--- src/rtl/stream_fifo.sv ---
// rtl/stream_fifo.sv - valid/ready stream buffer; optional fall-through via STREAM_FIFO_FALLTHROUGH_EN
module stream_fifo #(
    parameter int DATA_WIDTH = 32,
    parameter int DEPTH      = 4,
    localparam int CW        = $clog2(DEPTH + 1)
) (
    input  logic                  clk,
    input  logic                  rst_ni,
    input  logic [DATA_WIDTH-1:0] in_data,
    input  logic                  in_valid,
    output logic                  in_ready,
    output logic [DATA_WIDTH-1:0] out_data,
    output logic                  out_valid,
    input  logic                  out_ready,
    output logic [CW-1:0]         level
);

    // Pointer width; DEPTH >= 2 keeps this at least one bit.
    localparam int PW = $clog2(DEPTH);

    localparam logic [PW-1:0] LAST_IDX = PW'(DEPTH - 1);
    localparam logic [CW-1:0] FULL_CNT = CW'(DEPTH);

    logic [DATA_WIDTH-1:0] mem [DEPTH];
    logic [PW-1:0]         wr_ptr;
    logic [PW-1:0]         rd_ptr;
    logic [CW-1:0]         count;

    logic                  full;
    logic                  stored_valid;
    logic                  bypass;
    logic                  push;
    logic                  pop;

    // Pointers wrap explicitly so DEPTH need not be a power of two.
    function automatic logic [PW-1:0] next_ptr(input logic [PW-1:0] p);
        if (p == LAST_IDX) begin
            return '0;
        end
        return p + PW'(1);
    endfunction

    assign full         = (count == FULL_CNT);
    assign stored_valid = (count != '0);

    // Ready depends only on occupancy, never on the consumer side.
    assign in_ready = rst_ni & ~full;

`ifdef STREAM_FIFO_FALLTHROUGH_EN
    // An empty buffer presents the producer word directly; if the consumer
    // takes it in the same cycle the word never touches storage.
    assign bypass = rst_ni & ~stored_valid & in_valid & out_ready;

    // Head-of-queue selection: stored word first, else the live input word.
    always_comb begin
        out_valid = 1'b0;
        out_data  = '0;
        if (stored_valid) begin
            out_valid = 1'b1;
            out_data  = mem[rd_ptr];
        end else if (rst_ni && in_valid) begin
            out_valid = 1'b1;
            out_data  = in_data;
        end
    end
`else
    assign bypass = 1'b0;

    // Head-of-queue selection: only stored words are ever presented.
    always_comb begin
        out_valid = stored_valid;
        out_data  = '0;
        if (stored_valid) begin
            out_data = mem[rd_ptr];
        end
    end
`endif

    assign push  = in_valid & in_ready & ~bypass;
    assign pop   = stored_valid & out_ready;
    assign level = count;

    // Storage write; contents are deliberately left unreset.
    always_ff @(posedge clk) begin
        if (push) begin
            mem[wr_ptr] <= in_data;
        end
    end

    // Pointer and occupancy bookkeeping with synchronous reset.
    always_ff @(posedge clk) begin
        if (!rst_ni) begin
            wr_ptr <= '0;
            rd_ptr <= '0;
            count  <= '0;
        end else begin
            if (push) begin
                wr_ptr <= next_ptr(wr_ptr);
            end
            if (pop) begin
                rd_ptr <= next_ptr(rd_ptr);
            end
            case ({push, pop})
                2'b10:   count <= count + CW'(1);
                2'b01:   count <= count - CW'(1);
                default: count <= count;
            endcase
        end
    end

endmodule

--- config.mk ---
export PLATFORM = ihp-sg13g2
export DESIGN_NAME = stream_fifo
export DESIGN_NICKNAME = d
export VERILOG_FILES = /design/src/rtl/stream_fifo.sv
export SDC_FILE = /design/constraint.sdc
export NUM_CORES = 1
export LEC_CHECK = 0
export BUFFER_PORTS_ARGS = -buffer_cell sg13g2_buf_2
export CORE_MARGIN = 18
export CORE_UTILIZATION = 49
export DETAILED_ROUTE_END_ITERATION = 6
export HOLD_SLACK_MARGIN = 0.05
export PLACE_DENSITY_LB_ADDON = 0.3
export SLEW_MARGIN = 20
export SYNTH_ARGS = -nofsm -noshare
export SYNTH_HDL_FRONTEND = slang
export SYNTH_SLANG_ARGS = --single-unit
export TNS_END_PERCENT = 10
--- constraint.sdc ---
create_clock -name clk -period 1.4 [get_ports clk]
set_input_delay 0.35 -clock clk [delete_from_list [all_inputs] [get_ports clk]]
set_output_delay 0.35 -clock clk [all_outputs]
set_load 0.1 [all_outputs]
==> metrics.txt, run 1 <==
# TYPE chip_impl_metric gauge
chip_impl_info{name="layout_commonest_cell",value="sg13g2_tiehi"} 1
chip_impl_metric{name="yosys.cell_types.count",unit=""} 29
chip_impl_metric{name="detail_route.first_pass.iterations",unit=""} 4
chip_impl_metric{name="timing_worst_slew_pin_value",unit="ns"} 0.3346
chip_impl_info{name="netlist_top_cells_area",value="sg13g2_dfrbpq_1 58%, sg13g2_mux2_1 20%, sg13g2_mux4_1 11%"} 1
chip_impl_metric{name="h-tree-depth",unit=""} 5
chip_impl_info{name="critPathCaptureType",value="primary output"} 1
chip_impl_metric{name="globalRouteTotalUtil",unit="%"} 7.939
chip_impl_info{name="critPathSlowestCell",value="sg13g2_mux4_1"} 1
chip_impl_metric{name="holdWs",unit="ns"} 0.1977
chip_impl_metric{name="synth_area",unit="µm²"} 11510
chip_impl_metric{name="dp_hpwl",unit="µm"} 14740
chip_impl_metric{name="internal_power",unit="µW"} 11460
chip_impl_info{name="cell_chain_critical_path",value="buf_16 -> buf_16 -> mux4_1 -> and2_2 -> buf_16"} 1
chip_impl_info{name="ctsRootBufferMaster",value="sg13g2_buf_8"} 1
chip_impl_metric{name="maximum_buffer_depth_of_the_clock_tree",unit=""} 3
chip_impl_metric{name="critical_path.max_fanout",unit=""} 8
chip_impl_metric{name="tapcell.inserted",unit=""} 0
chip_impl_metric{name="dieWidth",unit="µm"} 189.3
chip_impl_info{name="grt_setup_unrepaired",value="true"} 1
chip_impl_metric{name="final.period_utilization",unit="%"} 110.8
chip_impl_metric{name="core",unit="µm²"} 23080
chip_impl_metric{name="diodes",unit=""} 0
chip_impl_metric{name="worst-path-buf-inv",unit=""} 3
chip_impl_metric{name="design.portCount",unit=""} 73
chip_impl_metric{name="vias_in_the_first_global_route",unit=""} 4423
chip_impl_metric{name="clock-sinks",unit=""} 137
chip_impl_info{name="final_cell_mix",value="137 x sg13g2_tiehi, 133 x sg13g2_dfrbpq_1, 128 x sg13g2_mux2_1"} 1
chip_impl_metric{name="yosys.area.top_type_share",unit="%"} 58.31
chip_impl_metric{name="iteration_0_drc_markers",unit=""} 138
chip_impl_metric{name="grt_max_degree",unit=""} 17
chip_impl_metric{name="ys_seq_elements",unit=""} 137
chip_impl_metric{name="achievable-frequency",unit="MHz"} 644.6
chip_impl_metric{name="timing.clock.skew",unit="ns"} 0.005311
chip_impl_info{name="holdCritPathClass",value="in -> reg"} 1
chip_impl_metric{name="final_layout_size_suffix_gt1_share",unit="%"} 29.29
chip_impl_metric{name="worst_slack",unit="ns"} -0.1513
chip_impl_info{name="status",value="complete, but fails checks"} 1
chip_impl_metric{name="hold_violations",unit=""} 0
chip_impl_metric{name="power.leakage",unit="µW"} 0.6030
chip_impl_info{name="failed_checks",value="fanout limit, setup timing"} 1
chip_impl_info{name="crit_family",value="buffers and inverters"} 1
chip_impl_metric{name="timing.slew.headroom",unit="%"} 86.65
chip_impl_info{name="worst_path_most_repeated_cell",value="sg13g2_buf_16"} 1
chip_impl_metric{name="pins_over_their_fanout_limit",unit=""} 1
chip_impl_metric{name="grt_overflow",unit=""} 0
chip_impl_metric{name="setup-violations-final",unit=""} 32
chip_impl_info{name="tritoncts",value="done"} 1
chip_impl_metric{name="syn2layout_area_growth",unit="%"} 43.44
chip_impl_metric{name="period_needed",unit="ns"} 1.551
chip_impl_metric{name="total_switching_power",unit="µW"} 2773
chip_impl_metric{name="dr_total_vias",unit=""} 3995
chip_impl_info{name="synth_area_leader_cell",value="sg13g2_dfrbpq_1"} 1
chip_impl_metric{name="detail_route.wl_per_cell",unit="µm"} 29.96
chip_impl_metric{name="power-per-cell-area",unit="nW/µm²"} 861.9
chip_impl_metric{name="antenna_found_initial",unit=""} 0
chip_impl_metric{name="synth_sequential_area_ratio",unit="%"} 58.31
chip_impl_metric{name="clk_pin_slew_worst_paths",unit="ns"} 0.03
chip_impl_metric{name="clock_power_share",unit="%"} 34.1
chip_impl_metric{name="post_synthesis_cell_count",unit=""} 410
chip_impl_metric{name="ir_worst_vdd",unit="V"} 0.005249
chip_impl_metric{name="share_comb_of_total_power",unit="%"} 16.5
chip_impl_metric{name="utilization",unit="%"} 71.54
chip_impl_metric{name="worst_skew_late_latency",unit="ns"} 0.37
chip_impl_metric{name="syn-mean-instance-area",unit="µm²"} 28.07
chip_impl_info{name="crit_type",value="reg -> out"} 1
chip_impl_metric{name="die_y",unit="µm"} 189.3
chip_impl_metric{name="cts_inserted_buffers",unit=""} 49
chip_impl_metric{name="gp_weighted_congestion",unit=""} 0.4826
chip_impl_metric{name="finalWirelength",unit="µm"} 20970
chip_impl_metric{name="ctsHoldBuffers",unit=""} 0
chip_impl_metric{name="remaining_routing_drc_violations",unit=""} 0
chip_impl_metric{name="final_max_slew_viol_count",unit=""} 0
chip_impl_metric{name="placement_rows",unit=""} 40
chip_impl_metric{name="ys_warn_count",unit=""} 1
chip_impl_metric{name="initial_core_util",unit="%"} 49.87
chip_impl_metric{name="critical_path_required",unit="ns"} 1.05
chip_impl_metric{name="drv.max_cap_violation_count",unit=""} 0
chip_impl_metric{name="delay_of_the_slowest_critical_path_stage",unit="ns"} 0.24
chip_impl_info{name="critical_path.startpoint_type",value="flop"} 1
chip_impl_metric{name="power.sequential.fraction",unit="%"} 49.5
chip_impl_metric{name="swShare",unit="%"} 19.49
chip_impl_metric{name="finish.net_count",unit=""} 728
chip_impl_metric{name="critical_path_data_arrival_time",unit="ns"} 1.20
chip_impl_metric{name="route.antenna.remaining_nets",unit=""} 0
chip_impl_metric{name="grt_pass1_wl",unit="µm"} 32340
chip_impl_metric{name="via_per_inst",unit=""} 5.707
chip_impl_metric{name="numPortBuffers",unit=""} 72
chip_impl_metric{name="floorplan.die_area",unit="µm²"} 35820
## power groups by stage
stage	Clock [µW]	Combinational, µW	Sequential [µW]
CTS	4870	2310	7040
finish	4850	2340	7040
floorplan	0	1500	6920
global route	5070	2470	7110
global placement	0	2200	7020
detailed placement	0	2240	7070
## final timing paths
kind | start | to | slack [ns] | cells after the start
worst min register to register | mem[0][21] | mem[0][21] | 0.31 | 1
worst max register to register | level[2] | mem[0][25] | 0.06 | 7
worst max-delay path | flop | out_data[12] | -0.15 | 5
worst min-delay path | in_data[7] | mem[2][7] | 0.20 | 2
## Yosys cell counts
library cell	n
sg13g2_or2_1	1
sg13g2_tiehi	1
sg13g2_nor4_2	1
sg13g2_nand4_1	2
sg13g2_nor2_1	5
sg13g2_or3_2	1
sg13g2_o21ai_1	5
sg13g2_and4_2	1
sg13g2_nand2_1	4
sg13g2_xnor2_1	3
sg13g2_xor2_1	1
sg13g2_mux2_1	128
sg13g2_nor4_1	1
sg13g2_nand2b_2	1
sg13g2_dfrbpq_1	137
sg13g2_mux4_1	32
sg13g2_a21oi_1	2
sg13g2_inv_1	5
sg13g2_buf_4	12
sg13g2_buf_8	3
sg13g2_buf_2	6
sg13g2_a221oi_1	1
sg13g2_nor2b_1	2
sg13g2_nand3_1	5
sg13g2_and2_1	34
sg13g2_buf_16	2
sg13g2_buf_1	10
sg13g2_or4_1	3
sg13g2_inv_16	1
## what timing repair did
action	CTS	global route
gates resized for setup	15	41
pin swaps	2	9
setup buffers	6	5
endpoints found under the setup margin	36	118
## per-stage QoR
step | setup WS, ns | power (µW) | instances | setup TNS (ns) | area [µm²]
after floorplan | -0.02947 | 8425 | 546 | -0.8840 | 12610
after global placement | 0.03818 | 9218 | 631 | 0 | 14460
after detailed placement | -0.004853 | 9309 | 631 | -0.004853 | 14460
after CTS | -0.1778 | 14220 | 696 | -5.132 | 16210
after global routing | -0.2085 | 14650 | 700 | -6.140 | 16510
final | -0.1513 | 14230 | 700 | -4.000 | 16510
## cells by family after synthesis
group | count (synthesis) | synth area share [%]
buf+inv | 39 | 4.555
flops | 137 | 58.31
mux | 160 | 30.77
other cells | 1 | 0.06305
compound gates | 8 | 0.6778
xor+xnor | 4 | 0.5044
simple gates | 61 | 5.123
## registers in the layout, summed over array words and instances (netlist names), named ones only
| name | count |
|---|---|
| mem | 128 |
| level | 3 |
| wr_ptr | 2 |
| rd_ptr | 2 |
## final cells by class
class / count / area, µm²
Sequential cell: 137 / 6719
Fill cell: 882 / 6568
Multi-Input combinational cell: 233 / 4326
Timing Repair Buffer: 128 / 2850
Clock buffer: 50 / 1511
Tie cell: 137 / 994.3
Inverter: 6 / 61.69
Clock inverter: 9 / 48.99
## layer usage
metal / GRT usage [%] / up-vias / part of all wire, % / routed length [µm]
Metal5: 0 / - / 0 / 0
Metal4: 0 / 0 / 0.81 / 170
Metal3: 11.66 / 36 / 40 / 8492
Metal2: 21.22 / 1881 / 59 / 12310
Metal1: - / 2078 / - / -
Note: power is estimated with default switching activity, not from simulation.
==> run 2: changes to the inputs <==
Settings changed: SETUP_SLACK_MARGIN set to 0.4.
==> metrics.txt, run 2 (synthesis gave the netlist of run 1 again) <==
# TYPE chip_impl_metric gauge
chip_impl_metric{name="finish.net_count",unit=""} 723
chip_impl_metric{name="h-tree-depth",unit=""} 5
chip_impl_metric{name="achievable-frequency",unit="MHz"} 639.5
chip_impl_metric{name="ir_worst_vdd",unit="V"} 0.02093
chip_impl_metric{name="power-per-cell-area",unit="nW/µm²"} 853.5
chip_impl_metric{name="die_y",unit="µm"} 189.3
chip_impl_metric{name="grt_pass1_wl",unit="µm"} 31260
chip_impl_info{name="critPathSlowestCell",value="sg13g2_mux4_1"} 1
chip_impl_info{name="layout_commonest_cell",value="sg13g2_tiehi"} 1
chip_impl_metric{name="worst-path-buf-inv",unit=""} 3
chip_impl_metric{name="detail_route.wl_per_cell",unit="µm"} 29.07
chip_impl_metric{name="dieWidth",unit="µm"} 189.3
chip_impl_info{name="holdCritPathClass",value="in -> reg"} 1
chip_impl_metric{name="design.portCount",unit=""} 73
chip_impl_metric{name="worst_skew_late_latency",unit="ns"} 0.37
chip_impl_metric{name="antenna_found_initial",unit=""} 0
chip_impl_metric{name="route.antenna.remaining_nets",unit=""} 0
chip_impl_metric{name="syn2layout_area_growth",unit="%"} 44.94
chip_impl_metric{name="grt_overflow",unit=""} 0
chip_impl_info{name="final_cell_mix",value="137 x sg13g2_tiehi, 132 x sg13g2_dfrbpq_1, 128 x sg13g2_mux2_1"} 1
chip_impl_metric{name="critical_path.max_fanout",unit=""} 7
chip_impl_info{name="status",value="complete, but fails checks"} 1
chip_impl_metric{name="period_needed",unit="ns"} 1.564
chip_impl_info{name="top_layer_used",value="Metal4"} 1
chip_impl_metric{name="critical_path_data_arrival_time",unit="ns"} 1.21
chip_impl_info{name="crit_type",value="reg -> out"} 1
chip_impl_metric{name="dpl_worst_slack",unit="ns"} -0.02437
chip_impl_metric{name="route.layer.metal2.wl",unit="µm"} 11570
chip_impl_metric{name="critical_path_required",unit="ns"} 1.05
chip_impl_metric{name="diodes",unit=""} 0
chip_impl_metric{name="globalRouteTotalUtil",unit="%"} 7.726
chip_impl_info{name="largest-register",value="mem"} 1
chip_impl_metric{name="hold_violations",unit=""} 0
chip_impl_metric{name="final_max_slew_viol_count",unit=""} 0
chip_impl_metric{name="setup-violations-final",unit=""} 43
chip_impl_metric{name="wl_metal4",unit="µm"} 196
chip_impl_metric{name="worst_slack",unit="ns"} -0.1638
chip_impl_metric{name="dr_total_vias",unit=""} 3851
chip_impl_metric{name="detail_route.first_pass.iterations",unit=""} 6
chip_impl_metric{name="fin_tns_setup",unit="ns"} -4.374
chip_impl_info{name="critPathCaptureType",value="primary output"} 1
chip_impl_metric{name="finalWirelength",unit="µm"} 20240
chip_impl_metric{name="core",unit="µm²"} 23080
chip_impl_metric{name="dp_hpwl",unit="µm"} 14300
chip_impl_info{name="cell_chain_critical_path",value="buf_16 -> buf_16 -> mux4_1 -> and2_2 -> buf_16"} 1
chip_impl_metric{name="remaining_routing_drc_violations",unit=""} 0
chip_impl_info{name="grt_setup_unrepaired",value="true"} 1
chip_impl_metric{name="power",unit="µW"} 14240
chip_impl_metric{name="detailroute.wirelength.metal3",unit="µm"} 8468
chip_impl_metric{name="placement_rows",unit=""} 40
chip_impl_metric{name="final_layout_size_suffix_gt1_share",unit="%"} 29.45
chip_impl_info{name="worst_path_most_repeated_cell",value="sg13g2_buf_16"} 1
chip_impl_metric{name="pins_over_their_fanout_limit",unit=""} 1
chip_impl_metric{name="via_per_inst",unit=""} 5.533
chip_impl_metric{name="timing.clock.skew",unit="ns"} 0.007277
chip_impl_metric{name="layout.filler_cells",unit=""} 878
chip_impl_info{name="failed_checks",value="fanout limit, setup timing"} 1
chip_impl_metric{name="tapcell.inserted",unit=""} 0
chip_impl_metric{name="initial_core_util",unit="%"} 49.87
chip_impl_metric{name="final.period_utilization",unit="%"} 111.7
chip_impl_metric{name="vias_in_the_first_global_route",unit=""} 4438
chip_impl_metric{name="power.leakage",unit="µW"} 0.5963
chip_impl_metric{name="numPortBuffers",unit=""} 72
chip_impl_metric{name="floorplan.die_area",unit="µm²"} 35820
chip_impl_metric{name="iteration_0_drc_markers",unit=""} 203
chip_impl_info{name="tritoncts",value="done"} 1
chip_impl_metric{name="timing_worst_slew_pin_value",unit="ns"} 0.3502
chip_impl_metric{name="cts_inserted_buffers",unit=""} 49
chip_impl_info{name="crit_family",value="buffers and inverters"} 1
chip_impl_info{name="ctsRootBufferMaster",value="sg13g2_buf_8"} 1
chip_impl_metric{name="largest_reg_flops",unit=""} 128
chip_impl_metric{name="delay_of_the_slowest_critical_path_stage",unit="ns"} 0.25
chip_impl_metric{name="clock-sinks",unit=""} 137
chip_impl_metric{name="gp_weighted_congestion",unit=""} 0.4786
chip_impl_metric{name="grt_max_degree",unit=""} 17
chip_impl_metric{name="maximum_buffer_depth_of_the_clock_tree",unit=""} 3
chip_impl_info{name="critical_path.startpoint_type",value="flop"} 1
chip_impl_metric{name="timing.slew.headroom",unit="%"} 86.03
chip_impl_metric{name="drv.max_cap_violation_count",unit=""} 0
chip_impl_metric{name="clk_pin_slew_worst_paths",unit="ns"} 0.03
run 2: changes by cell type in the layout (fill, tap and decap cells not counted):
cell	delta
sg13g2_buf_16	+7
sg13g2_buf_4	-7
sg13g2_buf_2	-2
sg13g2_or4_1	-2
sg13g2_or4_2	+2
sg13g2_buf_1	-1
sg13g2_buf_8	-1
sg13g2_dfrbpq_1	-1
sg13g2_dfrbpq_2	+1
run 2: report_power, final:
group | internal (µW) | switching (µW)
Clock | 3420 | 1440
Sequential | 6660 | 353
Combinational | 1410 | 958
Total | 11500 | 2750
run 2: what timing repair did:
action	in CTS	in global routing
gates cloned	0	0
hold endpoints to repair	0	0
hold buffers	0	0
setup buffers	6	1
endpoints found under the setup margin	165	169
pin swaps	5	5
resized for setup	41	12
run 2: cell type report:
cell class | count | area, µm² | area share (%)
Sequential cell | 137 | 6721 | 40.28
Inverter | 6 | 61.69 | 0.3698
Multi-Input combinational cell | 233 | 4329 | 25.95
Tie cell | 137 | 994.3 | 5.960
Timing Repair Buffer | 123 | 3010 | 18.04
Clock inverter | 9 | 48.99 | 0.2936
Clock buffer | 51 | 1519 | 9.103
run 2: metrics by stage:
step	std cells	util [%]	hold slack (ns)	instance area, µm²
floorplan	546	-	0.2902	12710
global placement	629	63.07	0.3061	14560
detailed placement	629	63.07	0.3096	14560
CTS	695	71.92	0.1649	16600
global route	696	72.29	0.1633	16680
finish	696	72.29	0.1919	16680
run 2: worst register-to-register path, stage by stage (launching register included):
cell,delay [ns]
sg13g2_dfrbpq_2,0.18
sg13g2_buf_1,0.08
sg13g2_nand2b_2,0.11
sg13g2_o21ai_1,0.30
sg13g2_or4_2,0.31
sg13g2_buf_8,0.15
sg13g2_mux2_1,0.18
run 2: final timing paths:
| kind | start | to | slack [ns] | depth (start not counted) |
|---|---|---|---|---|
| worst max register to register | level[0] | mem[0][21] | -0.02 | 6 |
| worst min register to register | mem[1][6] | mem[1][6] | 0.31 | 1 |
| worst min-delay path | in_data[29] | mem[1][29] | 0.19 | 2 |
| worst max-delay path | flop | out_data[0] | -0.16 | 5 |
run 2: routing by layer:
layer   vias up  track usage [%]
Metal5        -                0
Metal2     1747            19.75
Metal4        0          0.04994
Metal1     2067                -
Metal3       37            12.01
==> run 3: changes to the inputs <==
Settings changed: CELL_PAD_IN_SITES_DETAIL_PLACEMENT set to 1, CELL_PAD_IN_SITES_GLOBAL_PLACEMENT set to 1, CORE_ASPECT_RATIO set to 2, GPL_ROUTABILITY_DRIVEN set to 0.
==> metrics.txt, run 3 (synthesis gave the netlist of run 1 again) <==
# TYPE chip_impl_metric gauge
chip_impl_metric{name="critical_path_data_arrival_time",unit="ns"} 1.29
chip_impl_metric{name="grt_max_degree",unit=""} 17
chip_impl_metric{name="detail_route.first_pass.iterations",unit=""} 4
chip_impl_metric{name="die_y",unit="µm"} 252.8
chip_impl_info{name="cell_chain_critical_path",value="buf_16 -> buf_1 -> mux4_1 -> and2_2 -> buf_16"} 1
chip_impl_metric{name="antenna_found_initial",unit=""} 0
chip_impl_metric{name="critical_path_required",unit="ns"} 1.05
chip_impl_info{name="worst_path_most_repeated_cell",value="sg13g2_buf_16"} 1
chip_impl_metric{name="ir_worst_vdd",unit="V"} 0.006608
chip_impl_info{name="crit_type",value="reg -> out"} 1
chip_impl_metric{name="dpl_worst_slack",unit="ns"} 0.06369
chip_impl_metric{name="largest_reg_flops",unit=""} 128
chip_impl_metric{name="maximum_buffer_depth_of_the_clock_tree",unit=""} 3
chip_impl_metric{name="iteration_0_drc_markers",unit=""} 237
chip_impl_metric{name="grtUsagemetal4",unit="%"} 0.3507
chip_impl_metric{name="grt_pass1_wl",unit="µm"} 37770
chip_impl_metric{name="route.antenna.remaining_nets",unit=""} 0
chip_impl_metric{name="worst_skew_late_latency",unit="ns"} 0.37
chip_impl_metric{name="worst_slack",unit="ns"} -0.2422
chip_impl_metric{name="power.leakage",unit="µW"} 0.5140
chip_impl_metric{name="diodes",unit=""} 0
chip_impl_metric{name="globalRoutemetal3Util",unit="%"} 11.51
chip_impl_metric{name="finalWirelength",unit="µm"} 26400
chip_impl_metric{name="grt_overflow",unit=""} 0
chip_impl_metric{name="wl_metal4",unit="µm"} 1659
chip_impl_metric{name="design.portCount",unit=""} 73
chip_impl_metric{name="r2r_cells",unit=""} 7
chip_impl_metric{name="power-per-cell-area",unit="nW/µm²"} 844.6
chip_impl_metric{name="layout.cell_area.non_filler",unit="µm²"} 17160
chip_impl_metric{name="numPortBuffers",unit=""} 72
chip_impl_metric{name="detail_route.wl_per_cell",unit="µm"} 37.65
chip_impl_metric{name="tapcell.inserted",unit=""} 0
chip_impl_metric{name="final_layout_size_suffix_gt1_share",unit="%"} 30.39
chip_impl_info{name="tritoncts",value="done"} 1
chip_impl_metric{name="achievable-frequency",unit="MHz"} 608.9
chip_impl_metric{name="remaining_routing_drc_violations",unit=""} 0
chip_impl_metric{name="initial_core_util",unit="%"} 49.47
chip_impl_metric{name="clk_pin_slew_worst_paths",unit="ns"} 0.03
chip_impl_metric{name="finish.net_count",unit=""} 729
chip_impl_info{name="largest-register",value="mem"} 1
chip_impl_metric{name="h-tree-depth",unit=""} 5
chip_impl_info{name="grt.busiest_layer",value="Metal2"} 1
chip_impl_metric{name="cts_inserted_buffers",unit=""} 49
chip_impl_metric{name="min_delay_path_depth",unit=""} 2
chip_impl_info{name="critical_path.startpoint_type",value="flop"} 1
chip_impl_metric{name="route.layer.metal2.wl",unit="µm"} 16000
chip_impl_metric{name="globalRouteTotalUtil",unit="%"} 9.463
chip_impl_metric{name="timing_worst_slew_pin_value",unit="ns"} 0.3038
chip_impl_metric{name="final.period_utilization",unit="%"} 117.3
chip_impl_metric{name="setup-violations-final",unit=""} 32
chip_impl_metric{name="floorplan.die_area",unit="µm²"} 36490
chip_impl_metric{name="hold_violations",unit=""} 0
chip_impl_info{name="status",value="complete, but fails checks"} 1
chip_impl_metric{name="drv.max_cap_violation_count",unit=""} 0
chip_impl_metric{name="placement_rows",unit=""} 57
chip_impl_metric{name="dr_total_vias",unit=""} 4312
chip_impl_metric{name="power",unit="µW"} 14490
chip_impl_metric{name="dp_hpwl",unit="µm"} 16290
chip_impl_metric{name="dp.cells",unit=""} 633
chip_impl_metric{name="vias_in_the_first_global_route",unit=""} 4739
chip_impl_metric{name="metal2_usage",unit="%"} 28.18
chip_impl_metric{name="timing.clock.skew",unit="ns"} 0.01131
chip_impl_metric{name="syn2layout_area_growth",unit="%"} 49.09
chip_impl_info{name="critPathCaptureType",value="primary output"} 1
chip_impl_metric{name="period_needed",unit="ns"} 1.642
chip_impl_metric{name="holdWs",unit="ns"} 0.2027
chip_impl_info{name="grt_setup_unrepaired",value="true"} 1
chip_impl_info{name="layout_commonest_cell",value="sg13g2_tiehi"} 1
chip_impl_info{name="holdCritPathClass",value="in -> reg"} 1
chip_impl_metric{name="via_per_inst",unit=""} 6.151
chip_impl_metric{name="clock-sinks",unit=""} 137
chip_impl_metric{name="timing.slew.headroom",unit="%"} 87.89
chip_impl_metric{name="final_cells",unit=""} 701
chip_impl_metric{name="dieWidth",unit="µm"} 144.4
chip_impl_metric{name="core",unit="µm²"} 23270
chip_impl_metric{name="final_max_slew_viol_count",unit=""} 0
chip_impl_info{name="failed_checks",value="fanout limit, setup timing"} 1
chip_impl_metric{name="delay_of_the_slowest_critical_path_stage",unit="ns"} 0.26
chip_impl_info{name="ctsRootBufferMaster",value="sg13g2_buf_8"} 1
chip_impl_metric{name="critical_path.max_fanout",unit=""} 7
chip_impl_metric{name="detailroute.wirelength.metal3",unit="µm"} 8742
chip_impl_info{name="final_cell_mix",value="137 x sg13g2_tiehi, 132 x sg13g2_dfrbpq_1, 128 x sg13g2_mux2_1"} 1
chip_impl_metric{name="placed_cell_area",unit="µm²"} 14770
chip_impl_info{name="critPathSlowestCell",value="sg13g2_mux4_1"} 1
chip_impl_metric{name="pins_over_their_fanout_limit",unit=""} 1
chip_impl_metric{name="ctsHoldBuffers",unit=""} 0
run 3: changes by cell type in the layout (fill, tap and decap cells not counted):
cell,delta
sg13g2_buf_16,+9
sg13g2_buf_8,+8
sg13g2_buf_1,-5
sg13g2_buf_2,-4
sg13g2_buf_4,-3
sg13g2_or4_1,+2
sg13g2_or4_2,-2
run 3: area by class of cell:
class	instances	area (µm²)
clock inverters	9	48.99
clock buffers	50	1511
inverters	6	61.69
flip-flops and latches	137	6721
multi-input cells	233	4326
repair buffers	129	3498
tie cells	137	994.3
fillers	1117	6109
run 3: worst paths after layout:
check / from / end / slack [ns]
worst min-delay path: in_data[30] / mem[2][30] / 0.20
worst max-delay path: flop / out_data[21] / -0.24
worst min register to register: mem[0][19] / mem[0][19] / 0.32
worst max register to register: level[2] / mem[3][26] / 0.06
run 3: through the flow:
stage / utilization (%) / setup TNS (ns)
finish: 73.75 / -4.972
global route: 73.75 / -7.216
CTS: 72.87 / -6.020
detailed placement: 63.46 / 0
global placement: 63.46 / 0
floorplan: - / -0.8840
run 3: routing by layer:
layer / share of wire, % / vias to the layer above
Metal1: - / 2092
Metal2: 61 / 2083
Metal3: 33 / 137
Metal4: 6.3 / 0
Metal5: 0 / -
run 3: critical path, delay by kind of cell (launching register included):
family	cells	cell delay [ns]
buffers and inverters	3	0.30
flip-flops	1	0.23
multiplexers	1	0.26
AND/OR/NAND/NOR	1	0.13
run 3: timing repair:
action	4_1_cts	5_1_grt
gates cloned	0	0
pin swaps	16	13
setup buffers	5	4
resized for setup	59	14
setup endpoints to repair	168	167
hold endpoints to repair	0	0
run 3: power breakdown:
group | switching [µW] | internal (µW)
logic | 1050 | 1450
clock network | 1500 | 3410
registers | 429 | 6660
total | 2980 | 11500
